==> src/rtl/branch_unit_ras.sv <==
// Branch resolution unit with a circular return-address stack.
// A taken branch, jump, call or return produces a one-cycle redirect pulse
// and then a one-cycle shadow that squashes the wrong-path instruction.
module branch_unit_ras #(
  parameter int PC_W      = 8,
  parameter int RA_W      = 32,
  parameter int RAS_DEPTH = 4
) (
  input  logic                         clk,
  input  logic                         rst,
  input  logic                         valid_in,
  input  logic [2:0]                   opcode,
  input  logic [3:0]                   fcode,
  input  logic [PC_W-1:0]              branch_addr,
  input  logic [PC_W-1:0]              PC,
  input  logic                         carryFlag,
  input  logic                         zeroFlag,
  input  logic                         overflowFlag,
  input  logic                         signFlag,
  input  logic                         clr_err,
  output logic [PC_W-1:0]              branch_PC,
  output logic                         PC_select,
  output logic [RA_W-1:0]              ra,
  output logic [$clog2(RAS_DEPTH):0]   ras_count,
  output logic                         ras_ovf,
  output logic                         ras_unf
);

  localparam int PTR_W = $clog2(RAS_DEPTH);
  localparam int CNT_W = PTR_W + 1;

  typedef enum logic {IDLE, SHADOW} state_t;

  state_t             state_q, state_d;
  logic [PC_W-1:0]    stack_q [RAS_DEPTH];
  logic [PC_W-1:0]    stack_d [RAS_DEPTH];
  logic [PTR_W-1:0]   wr_ptr_q, wr_ptr_d;
  logic [CNT_W-1:0]   count_q, count_d;
  logic [PC_W-1:0]    branch_pc_q, branch_pc_d;
  logic               pc_select_q, pc_select_d;
  logic               ovf_q, ovf_d;
  logic               unf_q, unf_d;

  logic               accept;
  logic               is_branch;
  logic               is_jump;
  logic               cond_taken;
  logic               is_call;
  logic               is_ret;
  logic               stack_empty;
  logic               stack_full;
  logic [PTR_W-1:0]   top_ptr;
  logic [PC_W-1:0]    top_entry;

  // Decode the instruction and evaluate the conditional-branch predicate.
  always_comb begin
    accept      = valid_in && (state_q == IDLE);
    is_branch   = (opcode == 3'b011);
    is_jump     = (opcode == 3'b100);
    cond_taken  = 1'b0;
    case (fcode)
      4'd0:    cond_taken = 1'b1;
      4'd1:    cond_taken = zeroFlag;
      4'd2:    cond_taken = !zeroFlag;
      4'd3:    cond_taken = carryFlag;
      4'd4:    cond_taken = !carryFlag;
      4'd5:    cond_taken = signFlag;
      4'd6:    cond_taken = !signFlag;
      4'd7:    cond_taken = overflowFlag;
      4'd8:    cond_taken = !overflowFlag;
      default: cond_taken = 1'b0;
    endcase
    is_call     = accept && is_branch && (fcode == 4'd9);
    is_ret      = accept && is_branch && (fcode == 4'd10);
    stack_empty = (count_q == '0);
    stack_full  = (count_q == CNT_W'(RAS_DEPTH));
    top_ptr     = wr_ptr_q - PTR_W'(1);
    top_entry   = stack_q[top_ptr];
  end

  // Compute redirect, stack update, sticky errors and shadow sequencing.
  always_comb begin
    state_d     = IDLE;
    stack_d     = stack_q;
    wr_ptr_d    = wr_ptr_q;
    count_d     = count_q;
    branch_pc_d = '0;
    pc_select_d = 1'b0;
    ovf_d       = ovf_q && !clr_err;
    unf_d       = unf_q && !clr_err;

    if (accept) begin
      if (is_jump || (is_branch && cond_taken)) begin
        pc_select_d = 1'b1;
        branch_pc_d = branch_addr;
      end else if (is_call) begin
        pc_select_d       = 1'b1;
        branch_pc_d       = branch_addr;
        stack_d[wr_ptr_q] = PC;
        wr_ptr_d          = wr_ptr_q + PTR_W'(1);
        if (stack_full) begin
          ovf_d = 1'b1;
        end else begin
          count_d = count_q + CNT_W'(1);
        end
      end else if (is_ret) begin
        if (stack_empty) begin
          unf_d = 1'b1;
        end else begin
          pc_select_d = 1'b1;
          branch_pc_d = top_entry;
          wr_ptr_d    = top_ptr;
          count_d     = count_q - CNT_W'(1);
        end
      end
    end

    if ((state_q == IDLE) && pc_select_d) begin
      state_d = SHADOW;
    end
  end

  // Control and status registers with synchronous active-low reset.
  always_ff @(posedge clk) begin
    if (!rst) begin
      state_q     <= IDLE;
      wr_ptr_q    <= '0;
      count_q     <= '0;
      branch_pc_q <= '0;
      pc_select_q <= 1'b0;
      ovf_q       <= 1'b0;
      unf_q       <= 1'b0;
    end else begin
      state_q     <= state_d;
      wr_ptr_q    <= wr_ptr_d;
      count_q     <= count_d;
      branch_pc_q <= branch_pc_d;
      pc_select_q <= pc_select_d;
      ovf_q       <= ovf_d;
      unf_q       <= unf_d;
    end
  end

  // Stack storage needs no reset; entries are hidden while the count is zero.
  always_ff @(posedge clk) begin
    stack_q <= stack_d;
  end

  assign branch_PC = branch_pc_q;
  assign PC_select = pc_select_q;
  assign ra        = stack_empty ? '0 : RA_W'(top_entry);
  assign ras_count = count_q;
  assign ras_ovf   = ovf_q;
  assign ras_unf   = unf_q;

endmodule
==> config.mk <==
export PLATFORM = asap7
export DESIGN_NAME = branch_unit_ras
export DESIGN_NICKNAME = d
export VERILOG_FILES = /design/src/rtl/branch_unit_ras.sv
export SDC_FILE = /design/constraint.sdc
export NUM_CORES = 1
export LEC_CHECK = 0
export ABC_AREA = 1
export BUFFER_PORTS_ARGS = -buffer_cell BUFx2_ASAP7_75t_R
export CAP_MARGIN = 0
export CORE_MARGIN = 1
export CORE_UTILIZATION = 40
export CORNER = TC
export CTS_CLUSTER_DIAMETER = 8
export CTS_CLUSTER_SIZE = 25
export DETAILED_ROUTE_END_ITERATION = 7
export PLACE_DENSITY = 0.66
export SKIP_CTS_REPAIR_TIMING = 1
export SLEW_MARGIN = 20
export SYNTH_ARGS = -nofsm -noshare
export SYNTH_HDL_FRONTEND = slang
export SYNTH_SLANG_ARGS = --single-unit
==> constraint.sdc <==
# times in ps, capacitances in fF
create_clock -name clk -period 380 [get_ports clk]
set_input_delay 19 -clock clk [delete_from_list [all_inputs] [get_ports clk]]
set_output_delay 19 -clock clk [all_outputs]
set_load 1 [all_outputs]
==> asap7_excerpts/config.mk <==
# From asap7/config.mk (excerpt)
# The design's config.mk overrides what is set with ?=.
export DONT_USE_CELLS          = *x1p*_ASAP7* *xp*_ASAP7*
export DONT_USE_CELLS          += SDF* ICG*
export PLACE_DENSITY ?= 0.60
export MIN_ROUTING_LAYER       ?= M2
export MIN_CLK_ROUTING_LAYER   ?= M4
export MAX_ROUTING_LAYER       ?= M7
==> asap7_excerpts/tech.lef <==
# From asap7/lef/asap7_tech_1x_201209.lef (excerpt)
LAYER M2
  TYPE ROUTING ;
  DIRECTION HORIZONTAL ;
  WIDTH 0.018 ;
  PITCH 0.045 0.036 ;
END M2
LAYER M3
  TYPE ROUTING ;
  DIRECTION VERTICAL ;
  PITCH 0.036 ;
  WIDTH 0.018 ;
END M3
LAYER M4
  TYPE ROUTING ;
  DIRECTION HORIZONTAL ;
  PITCH 0.048 ;
  WIDTH 0.024 ;
END M4
LAYER M5
  TYPE ROUTING ;
  DIRECTION VERTICAL ;
  PITCH 0.048 ;
  WIDTH 0.024 ;
END M5
LAYER M6
  TYPE ROUTING ;
  DIRECTION HORIZONTAL ;
  PITCH 0.064 ;
  WIDTH 0.032 ;
END M6
LAYER M7
  TYPE ROUTING ;
  DIRECTION VERTICAL ;
  PITCH 0.064 ;
  WIDTH 0.032 ;
  TYPE ROUTING ;
  DIRECTION VERTICAL ;
END M7
# From asap7/lef/asap7sc7p5t_28_R_1x_220121a.lef (excerpt)
SITE asap7sc7p5t
  CLASS CORE ;
  SIZE 0.054 BY 0.270 ;
END asap7sc7p5t
==> asap7_excerpts/setRC.tcl <==
# From asap7/setRC.tcl (excerpt)
# Resistance in kohm and capacitance in fF, per um of wire. Final timing uses extracted values instead.
set_layer_rc -layer M2 -resistance 4.62311E-02 -capacitance 1.84542E-01
set_layer_rc -layer M3 -resistance 3.63251E-02 -capacitance 1.53955E-01
set_layer_rc -layer M4 -resistance 2.03083E-02 -capacitance 1.89434E-01
set_layer_rc -layer M5 -resistance 1.93005E-02 -capacitance 1.71593E-01
set_layer_rc -layer M6 -resistance 1.18619E-02 -capacitance 1.76146E-01
set_layer_rc -layer M7 -resistance 1.25311E-02 -capacitance 1.47030E-01
set_wire_rc -signal -resistance 3.23151E-02 -capacitance 1.73323E-01
set_wire_rc -clock -resistance 5.13971E-02 -capacitance 1.44549E-01
==> asap7_excerpts/cells.lib <==
/* An excerpt, not the whole library; the values are those that the flow read. It holds, for a
   selection of cell families, the type with the most total area after synthesis of the first run.
   Some cells of the worst setup path after synthesis of the first run are included. Delay tables
   are given for some arcs of that path, cut to the rows and columns near its slews and loads. Of an
   arc's conditions, only those that set its delay on the path are kept. The other tables are
   samples, cut to their first index points. All files have the units and conditions of the first.
   Everything else is left out. */
/* asap7/lib/NLDM/asap7sc7p5t_AO_RVT_TT_nldm_211120.lib.gz */
library (asap7sc7p5t_AO_RVT_TT_nldm_211120) {
  delay_model : table_lookup;
  capacitive_load_unit (1,ff);
  leakage_power_unit : "1pW";
  time_unit : "1ps";
  voltage_unit : "1V";
  nom_temperature : 25;
  nom_voltage : 0.7;
  operating_conditions (PVT_0P7V_25C) {
    process : 1;
    temperature : 25;
    voltage : 0.7;
  }
  lu_table_template (delay_template_7x7_x1) {
    variable_1 : input_net_transition;
    variable_2 : total_output_net_capacitance;
  }
  cell (AOI21x1_ASAP7_75t_R) {
    area : 0.11664;
    pin (Y) {
      direction : output;
      function : "(!A1 * !B) + (!A2 * !B)";
      timing () {
        related_pin : "B";
        timing_sense : negative_unate;
        timing_type : combinational;
        when : "(A1 * !A2)";
        cell_rise (delay_template_7x7_x1) {
          index_1 ("20, 40, 80");
          index_2 ("2.88, 5.76, 11.52");
          values ( \
            "23.5692, 34.8207, 57.2122", \
            "30.0869, 41.5055, 63.7484", \
            "39.5375, 54.1464, 77.5279" \
          );
        }
      }
    }
    pin (A1) {
      direction : input;
      capacitance : 1.11252;
      rise_capacitance : 1.09883;
      fall_capacitance : 1.11252;
    }
    pin (A2) {
      direction : input;
      capacitance : 0.963289;
      rise_capacitance : 0.963289;
      fall_capacitance : 0.962465;
    }
    pin (B) {
      direction : input;
      capacitance : 1.13437;
      rise_capacitance : 1.13437;
      fall_capacitance : 1.1324;
    }
  }
}
/* asap7/lib/NLDM/asap7sc7p5t_INVBUF_RVT_TT_nldm_220122.lib.gz */
library (asap7sc7p5t_INVBUF_RVT_TT_nldm_211120) {
  lu_table_template (delay_template_7x7_x1) {
    variable_1 : input_net_transition;
    variable_2 : total_output_net_capacitance;
  }
  cell (INVx1_ASAP7_75t_R) {
    area : 0.04374;
    leakage_power () {
      value : 51.1588;
    }
    pin (Y) {
      direction : output;
      function : "!A";
    }
    pin (A) {
      direction : input;
      capacitance : 0.619928;
      rise_capacitance : 0.619928;
      fall_capacitance : 0.619647;
    }
  }
  cell (INVx4_ASAP7_75t_R) {
    area : 0.08748;
    pin (Y) {
      direction : output;
      function : "!A";
      timing () {
        related_pin : "A";
        timing_sense : negative_unate;
        timing_type : combinational;
        cell_fall (delay_template_7x7_x1) {
          index_1 ("40, 80");
          index_2 ("2.88, 5.76");
          values ( \
            "12.6876, 17.405", \
            "16.5167, 23.0462" \
          );
        }
      }
    }
    pin (A) {
      direction : input;
      capacitance : 2.33645;
      rise_capacitance : 2.3361;
      fall_capacitance : 2.33645;
    }
  }
}
/* asap7/lib/NLDM/asap7sc7p5t_OA_RVT_TT_nldm_211120.lib.gz */
library (asap7sc7p5t_OA_RVT_TT_nldm_211120) {
  cell (OA21x2_ASAP7_75t_R) {
    area : 0.10206;
    leakage_power () {
      value : 177.822;
    }
    pin (Y) {
      direction : output;
      function : "(A1 * B) + (A2 * B)";
    }
    pin (A1) {
      direction : input;
      capacitance : 0.554684;
      rise_capacitance : 0.547145;
      fall_capacitance : 0.554684;
    }
    pin (A2) {
      direction : input;
      capacitance : 0.584891;
      rise_capacitance : 0.583924;
      fall_capacitance : 0.584891;
    }
    pin (B) {
      direction : input;
      capacitance : 0.572654;
      rise_capacitance : 0.572654;
      fall_capacitance : 0.565111;
    }
  }
}
/* asap7/lib/NLDM/asap7sc7p5t_SEQ_RVT_TT_nldm_220123.lib */
library (asap7sc7p5t_SEQ_RVT_TT_nldm_220123) {
  lu_table_template (delay_template_7x7) {
    variable_1 : input_net_transition;
    variable_2 : total_output_net_capacitance;
  }
  power_lut_template (passive_power_template_7x1) {
    variable_1 : input_transition_time;
  }
  cell (DFFHQNx1_ASAP7_75t_R) {
    area : 0.2916;
    leakage_power () {
      value : 229.737;
    }
    pin (QN) {
      direction : output;
      function : "IQN";
      timing () {
        related_pin : "CLK";
        timing_sense : non_unate;
        timing_type : rising_edge;
        cell_fall (delay_template_7x7) {
          index_1 ("5, 10");
          index_2 ("2.88, 5.76, 11.52");
          values ( \
            "58.9449, 71.3712, 92.0028", \
            "60.6831, 73.1098, 93.7363" \
          );
        }
      }
    }
    pin (CLK) {
      direction : input;
      capacitance : 0.474736;
      rise_capacitance : 0.474467;
      fall_capacitance : 0.474736;
      internal_power () {
        when : "(!D * !QN)";
        fall_power (passive_power_template_7x1) {
          index_1 ("5, 10, 20");
          values ( \
            "0.573837, 0.570405, 0.564506" \
          );
        }
      }
    }
    pin (D) {
      direction : input;
      capacitance : 0.558822;
      rise_capacitance : 0.558822;
      fall_capacitance : 0.555706;
    }
    ff (IQN,IQNN) {
      clocked_on : "CLK";
      next_state : "!D";
    }
  }
}
/* asap7/lib/NLDM/asap7sc7p5t_SIMPLE_RVT_TT_nldm_211120.lib.gz */
library (asap7sc7p5t_SIMPLE_RVT_TT_nldm_211120) {
  lu_table_template (delay_template_7x7_x1) {
    variable_1 : input_net_transition;
    variable_2 : total_output_net_capacitance;
  }
  cell (NAND2x1_ASAP7_75t_R) {
    area : 0.08748;
    leakage_power () {
      value : 91.2355;
    }
    pin (Y) {
      direction : output;
      function : "(!A) + (!B)";
    }
    pin (A) {
      direction : input;
      capacitance : 0.990183;
      rise_capacitance : 0.990183;
      fall_capacitance : 0.953971;
    }
    pin (B) {
      direction : input;
      capacitance : 0.990331;
      rise_capacitance : 0.988843;
      fall_capacitance : 0.990331;
    }
  }
  cell (NAND2x2_ASAP7_75t_R) {
    area : 0.1458;
    pin (Y) {
      direction : output;
      function : "(!A) + (!B)";
      timing () {
        related_pin : "B";
        timing_sense : negative_unate;
        timing_type : combinational;
        cell_rise (delay_template_7x7_x1) {
          index_1 ("10, 20");
          index_2 ("1.44, 2.88, 5.76, 11.52");
          values ( \
            "10.295, 13.3457, 19.2224, 30.8196", \
            "13.4508, 16.9193, 22.8014, 34.3481" \
          );
        }
      }
    }
    pin (A) {
      direction : input;
      capacitance : 1.92205;
      rise_capacitance : 1.92205;
      fall_capacitance : 1.84754;
    }
    pin (B) {
      direction : input;
      capacitance : 2.03952;
      rise_capacitance : 2.03814;
      fall_capacitance : 2.03952;
    }
  }
  cell (NOR2x1_ASAP7_75t_R) {
    area : 0.08748;
    leakage_power () {
      value : 82.0628;
    }
    pin (Y) {
      direction : output;
      function : "(!A * !B)";
    }
    pin (A) {
      direction : input;
      capacitance : 1.00136;
      rise_capacitance : 0.963743;
      fall_capacitance : 1.00136;
    }
    pin (B) {
      direction : input;
      capacitance : 1.01718;
      rise_capacitance : 1.01718;
      fall_capacitance : 1.01471;
    }
  }
  cell (NOR2x2_ASAP7_75t_R) {
    area : 0.1458;
    pin (Y) {
      direction : output;
      function : "(!A * !B)";
      timing () {
        related_pin : "A";
        timing_sense : negative_unate;
        timing_type : combinational;
        cell_rise (delay_template_7x7_x1) {
          index_1 ("10, 20");
          index_2 ("1.44, 2.88, 5.76");
          values ( \
            "10.9319, 13.8412, 19.5567", \
            "13.3093, 16.5588, 22.3175" \
          );
        }
        cell_fall (delay_template_7x7_x1) {
          index_1 ("20, 40");
          index_2 ("2.88, 5.76");
          values ( \
            "16.426, 21.2654", \
            "21.9103, 27.9938" \
          );
        }
      }
    }
    pin (A) {
      direction : input;
      capacitance : 1.93079;
      rise_capacitance : 1.86264;
      fall_capacitance : 1.93079;
    }
    pin (B) {
      direction : input;
      capacitance : 2.05083;
      rise_capacitance : 2.05083;
      fall_capacitance : 2.04352;
    }
  }
}
After elaboration in Yosys (flattened, before gate mapping). Cells that the tools add are included.

Add/subtract/negate cells: 4. Order comparisons: 3. Equality and inequality tests: 15. Muxes and demuxes: 34. Bitwise operators: 4. Reduce and logical (&&, ||, !) cells: 22.

Operator list (count): $mux 8 (8); $bwmux 32 (1); $bmux 8 s2 (1); $demux 8 s2 (1); $eq 4x3->1 const B (4); $mux 1 (15); $eq 4x4->1 const B (3); $mux 3 (4); $logic_and 1x1->1 (9); $pmux 1 s9 (1); $eq 4x2->1 const B (2); $eq 3x3->1 const B (2); $ge 3x3->1 const B (2); $mux 2 (3); $not 2->3 (2); $logic_not 1->1 (5); $reduce_and 5->1 (1); $eq 4x1->1 const B (1); $logic_not 4->1 (1); $ne 2x2->1 const B (2); $reduce_and 4->1 (1); $add 3x1->3 const B (1); $eq 3x2->1 const B (1); $logic_not 3->1 (1); other kinds (9) (10).

Register bits: 49. Bits of input ports: 31. Output and inout port bits: 46. Logic and storage cells: 93.

Logic depth before layout (Yosys ltp). Gate-level depths: netlist of the first run.

Depth in word-level cells: 10. Gate-level depth with buffers: 10. Gate-level depth less buffers: 10.

Worst setup path before layout of the first run. Ideal clock, no wire load.

Kind: register to register. Start point: register state_q. End point: register count_q[1] (netlist: ras_count[1]). Setup time: 20.2 ps. Arrival: 238.1 ps. Data required time: 359.8 ps. Slack: 121.6 ps. Stages on the path, launching flop included: 10. Path buffers: 0. Period minus slack after synthesis: 258.4 ps. Cell sequence: DFFHQNx1 -> NAND2x2 -> NOR2x2 -> NAND2x2 -> NOR2x2 -> AOI21x1 -> INVx4 -> NAND2x2 -> NOR2x1 -> NOR2x2.

Cells in the longest elaborated chain, start to end: 6. Elaborated cells between the ends (all ways): 10. Classes of those cells: eq/ne (2); mux (1); bitwise (1); reduce/logical (6).

RTL lines: start, declared (line 34) `state_t state_q, state_d;`; start signal, assigned (line 134) `state_q <= state_d;`; $not 1->1 (*) (line 57) `accept = valid_in && (state_q == IDLE);`; $logic_and 1x1->1 (*) (line 57); $logic_and 1x1->1 (line 73, 74); $logic_and 1x1->1, on equally long branches (line 73, 74); $ne 2x2->1 (no source line) or $reduce_bool 2->1 (tied branches); $reduce_and 5->1 (no source line); end signal, assigned (line 136) `count_q <= count_d;`; end, declared (line 38) `logic [CNT_W-1:0] count_q, count_d;`.

Every way passes the cells marked *; elsewhere a longest branch is shown, timed or not. A chain may end at the register's enable or synchronous reset.

Worst setup path after layout of the first run.
Start point: register wr_ptr_q[1]. End point: output ra[3].

Cells in the longest elaborated chain, start to end: 6.

RTL lines: start, declared (line 37) `logic [PTR_W-1:0] wr_ptr_q, wr_ptr_d;`; start signal, assigned (line 135) `wr_ptr_q <= wr_ptr_d;`; $sub 2x1->2 (line 77) `top_ptr = wr_ptr_q - PTR_W'(1);`; $not 2->3 (implied by the code) (line 78) `top_entry = stack_q[top_ptr];`; $bmux 8 s2 (line 78); $mux 8 (implied by the code) (2 in series) (line 78); $mux 8 (line 151) `assign ra = stack_empty ? '0 : RA_W'(top_entry);`; end, declared (line 23) `output logic [RA_W-1:0] ra,`.

Every way passes these cells. The select of a mux whose other input is x is not followed.

Cells and area after synthesis of the first run, for the excerpt's cell types.
Instances and area: DFFHQNx1 (count 48, area 13.997 µm²); NAND2x1 (count 36, area 3.149 µm²); OA21x2 (count 25, area 2.552 µm²); NOR2x1 (count 29, area 2.537 µm²); INVx1 (count 46, area 2.012 µm²); AOI21x1 (count 17, area 1.983 µm²); NAND2x2 (count 8, area 1.166 µm²); NOR2x2 (count 7, area 1.021 µm²); INVx4 (count 1, area 0.087 µm²); other types (17) (count 109, area 11.052 µm²); all cells (count 326, area 39.556 µm²).

Slew, load and delay along the worst setup path after synthesis of the first run. Ideal clock, no wire load.

Kind: register to register. Clock arrival at the launching flip-flop: 0.0 ps.

Arc by arc: DFFHQNx1 (pins CLK -> QN, edge in and out rise -> fall, input transition 0.0 ps, load capacitance 2.94 fF, arc delay 57.5 ps, output arrival 57.5 ps); NAND2x2 (pins A -> Y, edge in and out fall -> rise, input transition 35.3 ps, load capacitance 1.86 fF, arc delay 21.0 ps, output arrival 78.5 ps); NOR2x2 (pins A -> Y, edge in and out rise -> fall, input transition 21.4 ps, load capacitance 3.33 fF, arc delay 17.6 ps, output arrival 96.1 ps); NAND2x2 (pins B -> Y, edge in and out fall -> rise, input transition 19.0 ps, load capacitance 4.25 fF, arc delay 19.4 ps, output arrival 115.4 ps); NOR2x2 (pins B -> Y, edge in and out rise -> fall, input transition 26.5 ps, load capacitance 6.51 fF, arc delay 23.3 ps, output arrival 138.8 ps); AOI21x1 (pins B -> Y, edge in and out fall -> rise, input transition 28.1 ps, load capacitance 6.45 fF, arc delay 40.2 ps, output arrival 179.0 ps); INVx4 (pins A -> Y, edge in and out rise -> fall, input transition 63.1 ps, load capacitance 4.11 fF, arc delay 17.4 ps, output arrival 196.4 ps); NAND2x2 (pins B -> Y, edge in and out fall -> rise, input transition 19.9 ps, load capacitance 1.97 fF, arc delay 14.7 ps, output arrival 211.1 ps); NOR2x1 (pins B -> Y, edge in and out rise -> fall, input transition 18.4 ps, load capacitance 1.93 fF, arc delay 16.0 ps, output arrival 227.0 ps); NOR2x2 (pins A -> Y, edge in and out fall -> rise, input transition 18.9 ps, load capacitance 0.56 fF, arc delay 11.1 ps, output arrival 238.1 ps).

Arrival: 238.1 ps. Data required time: 359.8 ps. Slack: 121.6 ps.

==> results.cfg, run 1 <==
[global_route]
use_m2_pct = 13.7
grt_use_total_pct = 6.29
grtUsagem4_pct = 2.21
grtUsagem3_pct = 11.9
gr-total-overflow = 0
grt_pass1_vias = 2505
grt_pass1_wl_um = 1130
grt_busiest_layer = M2
grt_max_degree = 17

[cts]
cts.path.max_buffers = 2
insertion_delay_ps = 59
clock-sinks = 48
htree_num_levels = 2
cts_made_buffers = 5
cts_tree = done
clk_pin_slew_ps = 43
cts-root-buf = BUFx2

[critical_path]
path_cells = INVx1 -> NOR2x1 -> AO22x1 -> OA21x2 -> BUFx2
end_kind = output pin
timing.rr.start = wr_ptr_q[1]$_SDFFE_PN0P_
start_kind = flop
rrSetupSlack_ps = 97
crit_start = wr_ptr_q[1]$_SDFFE_PN0P_
crit_required_ps = 361
cp.buffers_inverters = 2
cp_max_fo = 9
path_delay_family = flip-flops
crit_slowest_cell = DFFHQNx1
cp_data_arrival_time_ps = 290
cp_slowest_stage_delay_ps = 73
path_class = flop to output pin

[pwr]
p_leak_nw = 44.6
power_switching_mw = 0.0703
p_comb_share_pct = 11.3
seq_power_share_pct = 49.6
ir_drop_mv = 2.29
clkPwrFrac_pct = 39.1
p_per_area_mw_per_mm2 = 6410
p_sw_share_pct = 22.8
intPower_mw = 0.238

[sta]
max_freq_ghz = 3.24
worst_pin_slew_ps = 153
period_minus_slack_ps = 309
hold_viol = 0
setup_viol = 0
worst_slack_ps = 71.0
drv_slew = 0
slew_headroom_pct = 52.2
fin_crit_sh_pct = 81.3
finClkSkew_ps = 6.90
fin_setup_tns_ps = 0
rsz0062_at_grt = no

[finish]
layout-area-overhead-vs-synth_pct = 21.5
fill_cells = 539
drive_gt1_share_pct = 36.8
multiInputGateArea_um2 = 20.4
ff_latch_area_um2 = 14.0
diodes = 0
stdcell_area_um2 = 48.1
finalNetCount = 446
post-route-util_pct = 50.0
final_cells = 488

[synthesis]
synth_area_um2 = 39.6
yosysTopAreaCell = DFFHQNx1
synth_cells = 326
ys_seq_area_share_pct = 35.4
synth-seq-cells = 48
ys_warn_count = 1
synth_area_leaders = DFFHQNx1 (35%), NAND2x1 (8.0%), OA21x2 (6.5%)
postSynthAreaPerCell_um2 = 0.121
synth_top_area_share_pct = 35.4
synth_cell_types = 26

[floorplan]
die_height_um = 11.9
core_um2 = 96.1
io_pins = 77
num_rows = 36
die_area_um2 = 143
die_w_um = 11.9
initial_utilization_pct = 41.2

[detailed_routing]
wl_m2_um = 285
vias = 2757
route.m4.wl_um = 65
routed_via_density = 5.65
wl_m3_um = 328
drt_iter0_drc = 15
route.detailed.wl_per_inst_um = 1.49
wl_um = 729
dr.pass1.iters = 3
postRouteAntennaNets = 0
drc = 0

[placed_design]
place_congestion = 0.521
placed_area_um2 = 43.9
place_inst = 442
dp_hpwl_um = 552
numPortBuffers = 52
pre_cts_slack_ps = 103

[hold_path]
hp-start = rst
hold_path_class = input pin to flop

[job]
cap_violations = 0

[run_status]
status = finished, final reports clean
## kinds of logic (layout without fill, tap and decap cells)
logic type                after synthesis  count (layout)  synth area share (%)
and+or+nand+nor                        96              96                  24.5
other                                   1              24                 0.111
DFF                                    48              48                  35.4
buffers and inverters                  85             152                  12.9
AOI/OAI and AO/OA                      94              94                  26.2
xor gates and xnor gates                2               2                 0.811
## tightest hold or removal path, delay by kind of cell
family	cells	cell delay [ps]
buf+inv	3	51
compound gates	1	10
## layer usage
| layer | vias up | part of all wire (%) |
|---|---|---|
| M7 | - | 0 |
| M6 | 0 | 0 |
| M5 | 0 | 6.9 |
| M4 | 50 | 8.9 |
| M3 | 132 | 45 |
| M2 | 1407 | 39 |
| M1 | 1168 | - |
## worst paths after layout
check                         endpoint  cells past startpoint
max                              ra[3]                      5
min          ras_count[2]$_SDFFE_PN0P_                      4
max reg2reg       stack_q[5]$_DFFE_PP_                      5
min reg2reg      stack_q[16]$_DFFE_PP_                      2
## flip-flops by register name (all words and copies together), names as in the netlist
| register | count |
|---|---|
| ras_count | 3 |
| ras_unf | 1 |
| state_q | 1 |
| wr_ptr_q | 2 |
| branch_PC | 8 |
| ras_ovf | 1 |
| stack_q | 32 |
## stage by stage
step	total power, mW	hold WS, ps
floorplan	0.183	21.8
global placement	0.188	41.2
detailed placement	0.188	41.1
CTS	0.304	-32.9
global route	0.315	-0.114
finish	0.308	1.78
## layout make-up
| class | instances | share of cell area (%) |
|---|---|---|
| Inverter | 52 | 5.04 |
| Clock buffer | 8 | 2.82 |
| Multi-Input combinational cell | 192 | 42.4 |
| Sequential cell | 48 | 29.1 |
| Tap cell | 72 | 4.37 |
| Timing Repair Buffer | 92 | 14.0 |
| Tie cell | 24 | 2.18 |
## power by group through the flow
stage	clock network, mW	logic [mW]	registers [mW]
after floorplan	0	0.0231	0.160
after detailed placement	0	0.0284	0.160
after global routing	0.126	0.0370	0.153
after global placement	0	0.0283	0.160
after CTS	0.123	0.0285	0.153
final	0.120	0.0349	0.153
## synthesized netlist by cell type
| master | number |
|---|---|
| DFFHQNx1 | 48 |
| INVx1 | 46 |
| NAND2x1 | 36 |
| NOR2x1 | 29 |
| BUFx2 | 25 |
| OA21x2 | 25 |
| AO21x1 | 20 |
| AOI21x1 | 17 |
| OAI21x1 | 15 |
| AO22x1 | 8 |
| NAND2x2 | 8 |
| OAI22x1 | 8 |
| NOR2x2 | 7 |
| AND2x2 | 5 |
| BUFx3 | 5 |
| NAND3x1 | 4 |
| OR3x1 | 4 |
| BUFx6f | 3 |
| INVx2 | 3 |
| INVx3 | 2 |
| NOR3x1 | 2 |
| XOR2x2 | 2 |
| AND3x1 | 1 |
| AO32x1 | 1 |
| INVx4 | 1 |
| TIELOx1 | 1 |
## placed cells by master, fill, tap and decap left out, drive strengths merged
cell type | Yosys | final
AND2 | 5 | 5
AND3 | 1 | 1
AO21 | 20 | 20
AO22 | 8 | 8
AO32 | 1 | 1
AOI21 | 17 | 17
BUF | 33 | 100
DFFHQN | 48 | 48
INV | 52 | 52
NAND2 | 44 | 44
NAND3 | 4 | 4
NOR2 | 36 | 36
NOR3 | 2 | 2
OA21 | 25 | 25
OAI21 | 15 | 15
OAI22 | 8 | 8
OR3 | 4 | 4
TIELO | 1 | 24
XOR2 | 2 | 2
No activity file was read; power rests on OpenSTA's default activity.
==> inputs of run 2 (changes only) <==
--- a/config.mk
+++ b/config.mk
@@ -5,7 +5,7 @@
 export SDC_FILE = /design/constraint.sdc
 export NUM_CORES = 1
 export LEC_CHECK = 0
-export ABC_AREA = 1
+export ABC_AREA = 0
 export BUFFER_PORTS_ARGS = -buffer_cell BUFx2_ASAP7_75t_R
 export CAP_MARGIN = 0
 export CORE_MARGIN = 1
@@ -14,7 +14,7 @@
 export CTS_CLUSTER_DIAMETER = 8
 export CTS_CLUSTER_SIZE = 25
 export DETAILED_ROUTE_END_ITERATION = 7
-export PLACE_DENSITY = 0.66
+export PLACE_DENSITY = 0.69
 export SKIP_CTS_REPAIR_TIMING = 1
 export SLEW_MARGIN = 20
 export SYNTH_ARGS = -nofsm -noshare
==> constraint.sdc (replaced) <==
# times in ps, capacitances in fF
create_clock -name clk -period 265 [get_ports clk]
set_input_delay 13.25 -clock clk [delete_from_list [all_inputs] [get_ports clk]]
set_output_delay 13.25 -clock clk [all_outputs]
set_load 1 [all_outputs]
==> results.cfg, run 2 <==
[critical_path]
path_delay_family = flip-flops
cp_slowest_stage_delay_ps = 69
crit_start = wr_ptr_q[0]$_SDFFE_PN0P_
path_cells = BUFx10 -> NAND2x1 -> OA211x2 -> AO21x1 -> AND2x2 -> BUFx2
path_class = flop to output pin
crit_required_ps = 252
end_kind = output pin
start_kind = flop
rr_endpoint = stack_q[13]$_DFFE_PP_
cp.depth = 6
rrSetupSlack_ps = 6
cp.buffers_inverters = 2
reg2reg_depth = 6
timing.rr.start = state_q$_SDFF_PN0_
cp_data_arrival_time_ps = 282
crit_slowest_cell = DFFHQNx1
cp_max_fo = 27
critPathCapture = ra[1]

[sta]
fin_crit_sh_pct = 111
worst_slack_ps = -30.4
worst_pin_slew_ps = 66.4
drv_slew = 0
finClkSkew_ps = 5.13
period_minus_slack_ps = 295
holdWs_ps = 2.01
rsz0062_at_grt = yes
setup_viol = 8
slew_headroom_pct = 79.2
max_freq_ghz = 3.38
hold_viol = 0

[finish]
diodes = 0
stdcell_area_um2 = 46.0
drive_gt1_share_pct = 48.0
final_common_cell = BUFx2
finalNetCount = 426
fill_cells = 503
final_cell_mix = BUFx2 (92), DFFHQNx1 (48), NAND2x1 (45), OA21x2 (34), INVx1 (29)
largest-register = stack_q
largest_reg_flops = 32
layout-area-overhead-vs-synth_pct = 21.0

[synthesis]
ys_seq_area_share_pct = 36.8
async_reset_ff_share_pct = 0
synth_cells = 305
synth_cell_types = 26
synth_area_leaders = DFFHQNx1 (37%), NAND2x1 (11%), OA21x2 (9.1%)
synthFlopType = DFFHQNx1
synth.most_common_cell = DFFHQNx1
synth_area_um2 = 38.0
synth_top_area_share_pct = 36.8
synth_top_cells_by_count = DFFHQNx1 (48), NAND2x1 (46), OA21x2 (34)
postSynthAreaPerCell_um2 = 0.125
ys_warn_count = 1
synth-seq-cells = 48
yosysTopAreaCell = DFFHQNx1

[pwr]
clkPwrFrac_pct = 34.0
intPower_mw = 0.303
power_switching_mw = 0.0973
p_leak_nw = 48.0
p_sw_share_pct = 24.3
p_per_area_mw_per_mm2 = 8700
p_comb_share_pct = 11.0
ir_drop_mv = 3.30
seq_power_share_pct = 55.0

[floorplan]
die_area_um2 = 138
initial_utilization_pct = 41.4
io_pins = 77
num_rows = 35
die_height_um = 11.7
core_um2 = 91.9
die_w_um = 11.7

[run_status]
status = complete, but fails checks
violations = setup timing

[global_route]
grt_pass1_wl_um = 1090
gr-total-overflow = 0
grt_max_degree = 28
grt_pass1_vias = 2457
grt_use_total_pct = 5.98

[cts]
clock-sinks = 48
cts_made_buffers = 5
clk_pin_slew_ps = 47
cts-root-buf = BUFx2
insertion_delay_ps = 57
cts.path.max_buffers = 2
cts_tree = done
htree_num_levels = 2

[detailed_routing]
routed_via_density = 5.88
postRouteAntennaNets = 0
wl_um = 710
route.detailed.wl_per_inst_um = 1.52
drc = 0
dr.pass1.iters = 3
vias = 2738
drt_iter0_drc = 20

[placed_design]
place_congestion = 0.516
numPortBuffers = 52
placed_area_um2 = 42.2
dp_hpwl_um = 518

[job]
cap_violations = 0

[hold_path]
hold_path_class = input pin to flop
[run 2: cell types whose count changed in the layout (fill, tap and decap cells not counted), sizes merged, moves of 4 or more]
cell	delta
AND2	+18
AO21	-6
AO22	-8
AO32	+8
AOI21	-17
AOI211	+4
BUF	+7
INV	-20
NOR2	-33
OA21	+9
OA211	+9
OAI22	-8
OR2	+9
OR4	+6
[run 2: kinds of logic (layout without fill, tap and decap cells)]
group                  Yosys count  count (layout)  synth area share (%)
AO/OA/AOI/OAI                   86              86                  24.8
XOR/XNOR                         4               4                  1.69
buffers and inverters           71             139                  14.1
flip-flops                      48              48                  36.8
other                            1              24                 0.115
AND/OR/NAND/NOR                 95              95                  22.4
[run 2: tightest hold or removal path, cell delays in order]
cell and delay [ps]:
BUFx2 23, OR4x1 21, OAI21x1 7, AND2x2 18
[run 2: worst min path at each step]
stage              startpoint                       to  slack [ps]  cells after the start
2_1_floorplan  branch_addr[0]  branch_PC[0]$_SDFF_PN0_          24                      1
3_3_place_gp   branch_addr[5]  branch_PC[5]$_SDFF_PN0_          40                      2
3_5_place_dp   branch_addr[5]  branch_PC[5]$_SDFF_PN0_          41                      2
4_1_cts        branch_addr[5]  branch_PC[5]$_SDFF_PN0_         -32                      2
5_1_grt        branch_addr[5]  branch_PC[5]$_SDFF_PN0_         0.7                      4
6_report             fcode[0]       ras_unf$_SDFF_PN0_           2                      4
[run 2: power by group through the flow]
stage | Clock [mW] | Sequential [mW] | Combinational [mW]
after detailed placement | 0 | 0.230 | 0.0348
after CTS | 0.138 | 0.220 | 0.0350
after floorplan | 0 | 0.230 | 0.0266
after global placement | 0 | 0.230 | 0.0347
final | 0.136 | 0.220 | 0.0442
after global routing | 0.143 | 0.220 | 0.0468
[run 2: layout make-up]
type | instances | area [um^2] | share of cell area (%)
inverter | 30 | 1.33 | 2.88
tie | 24 | 1.05 | 2.28
sequential | 48 | 14.0 | 30.4
clock inverter | 2 | 0.190 | 0.412
timing repair buffer | 101 | 7.92 | 17.2
clock buffer | 6 | 0.802 | 1.74
tap | 70 | 2.04 | 4.44
multi-input combinational | 185 | 18.7 | 40.6
[run 2: routing by layer]
layer,routed length (um),part of all wire (%),global-route usage (%)
M6,0,0,0
M7,0,0,0
M4,66,9.3,2.28
M3,300,42,10.1
M5,27,3.8,2.12
M2,316,45,15.1
[run 2: stage by stage]
step           setup WS, ps  std cells  power, mW  setup TNS (ps)  util, %
6_report              -30.4        466      0.400            -222     50.1
5_1_grt               -40.6        466      0.410            -304     50.1
4_1_cts               -38.2        430      0.393            -292     47.0
3_5_place_dp           16.2        422      0.265               0     45.9
3_3_place_gp           17.5        422      0.265               0     45.9
2_1_floorplan          1.35        328      0.256               0        -
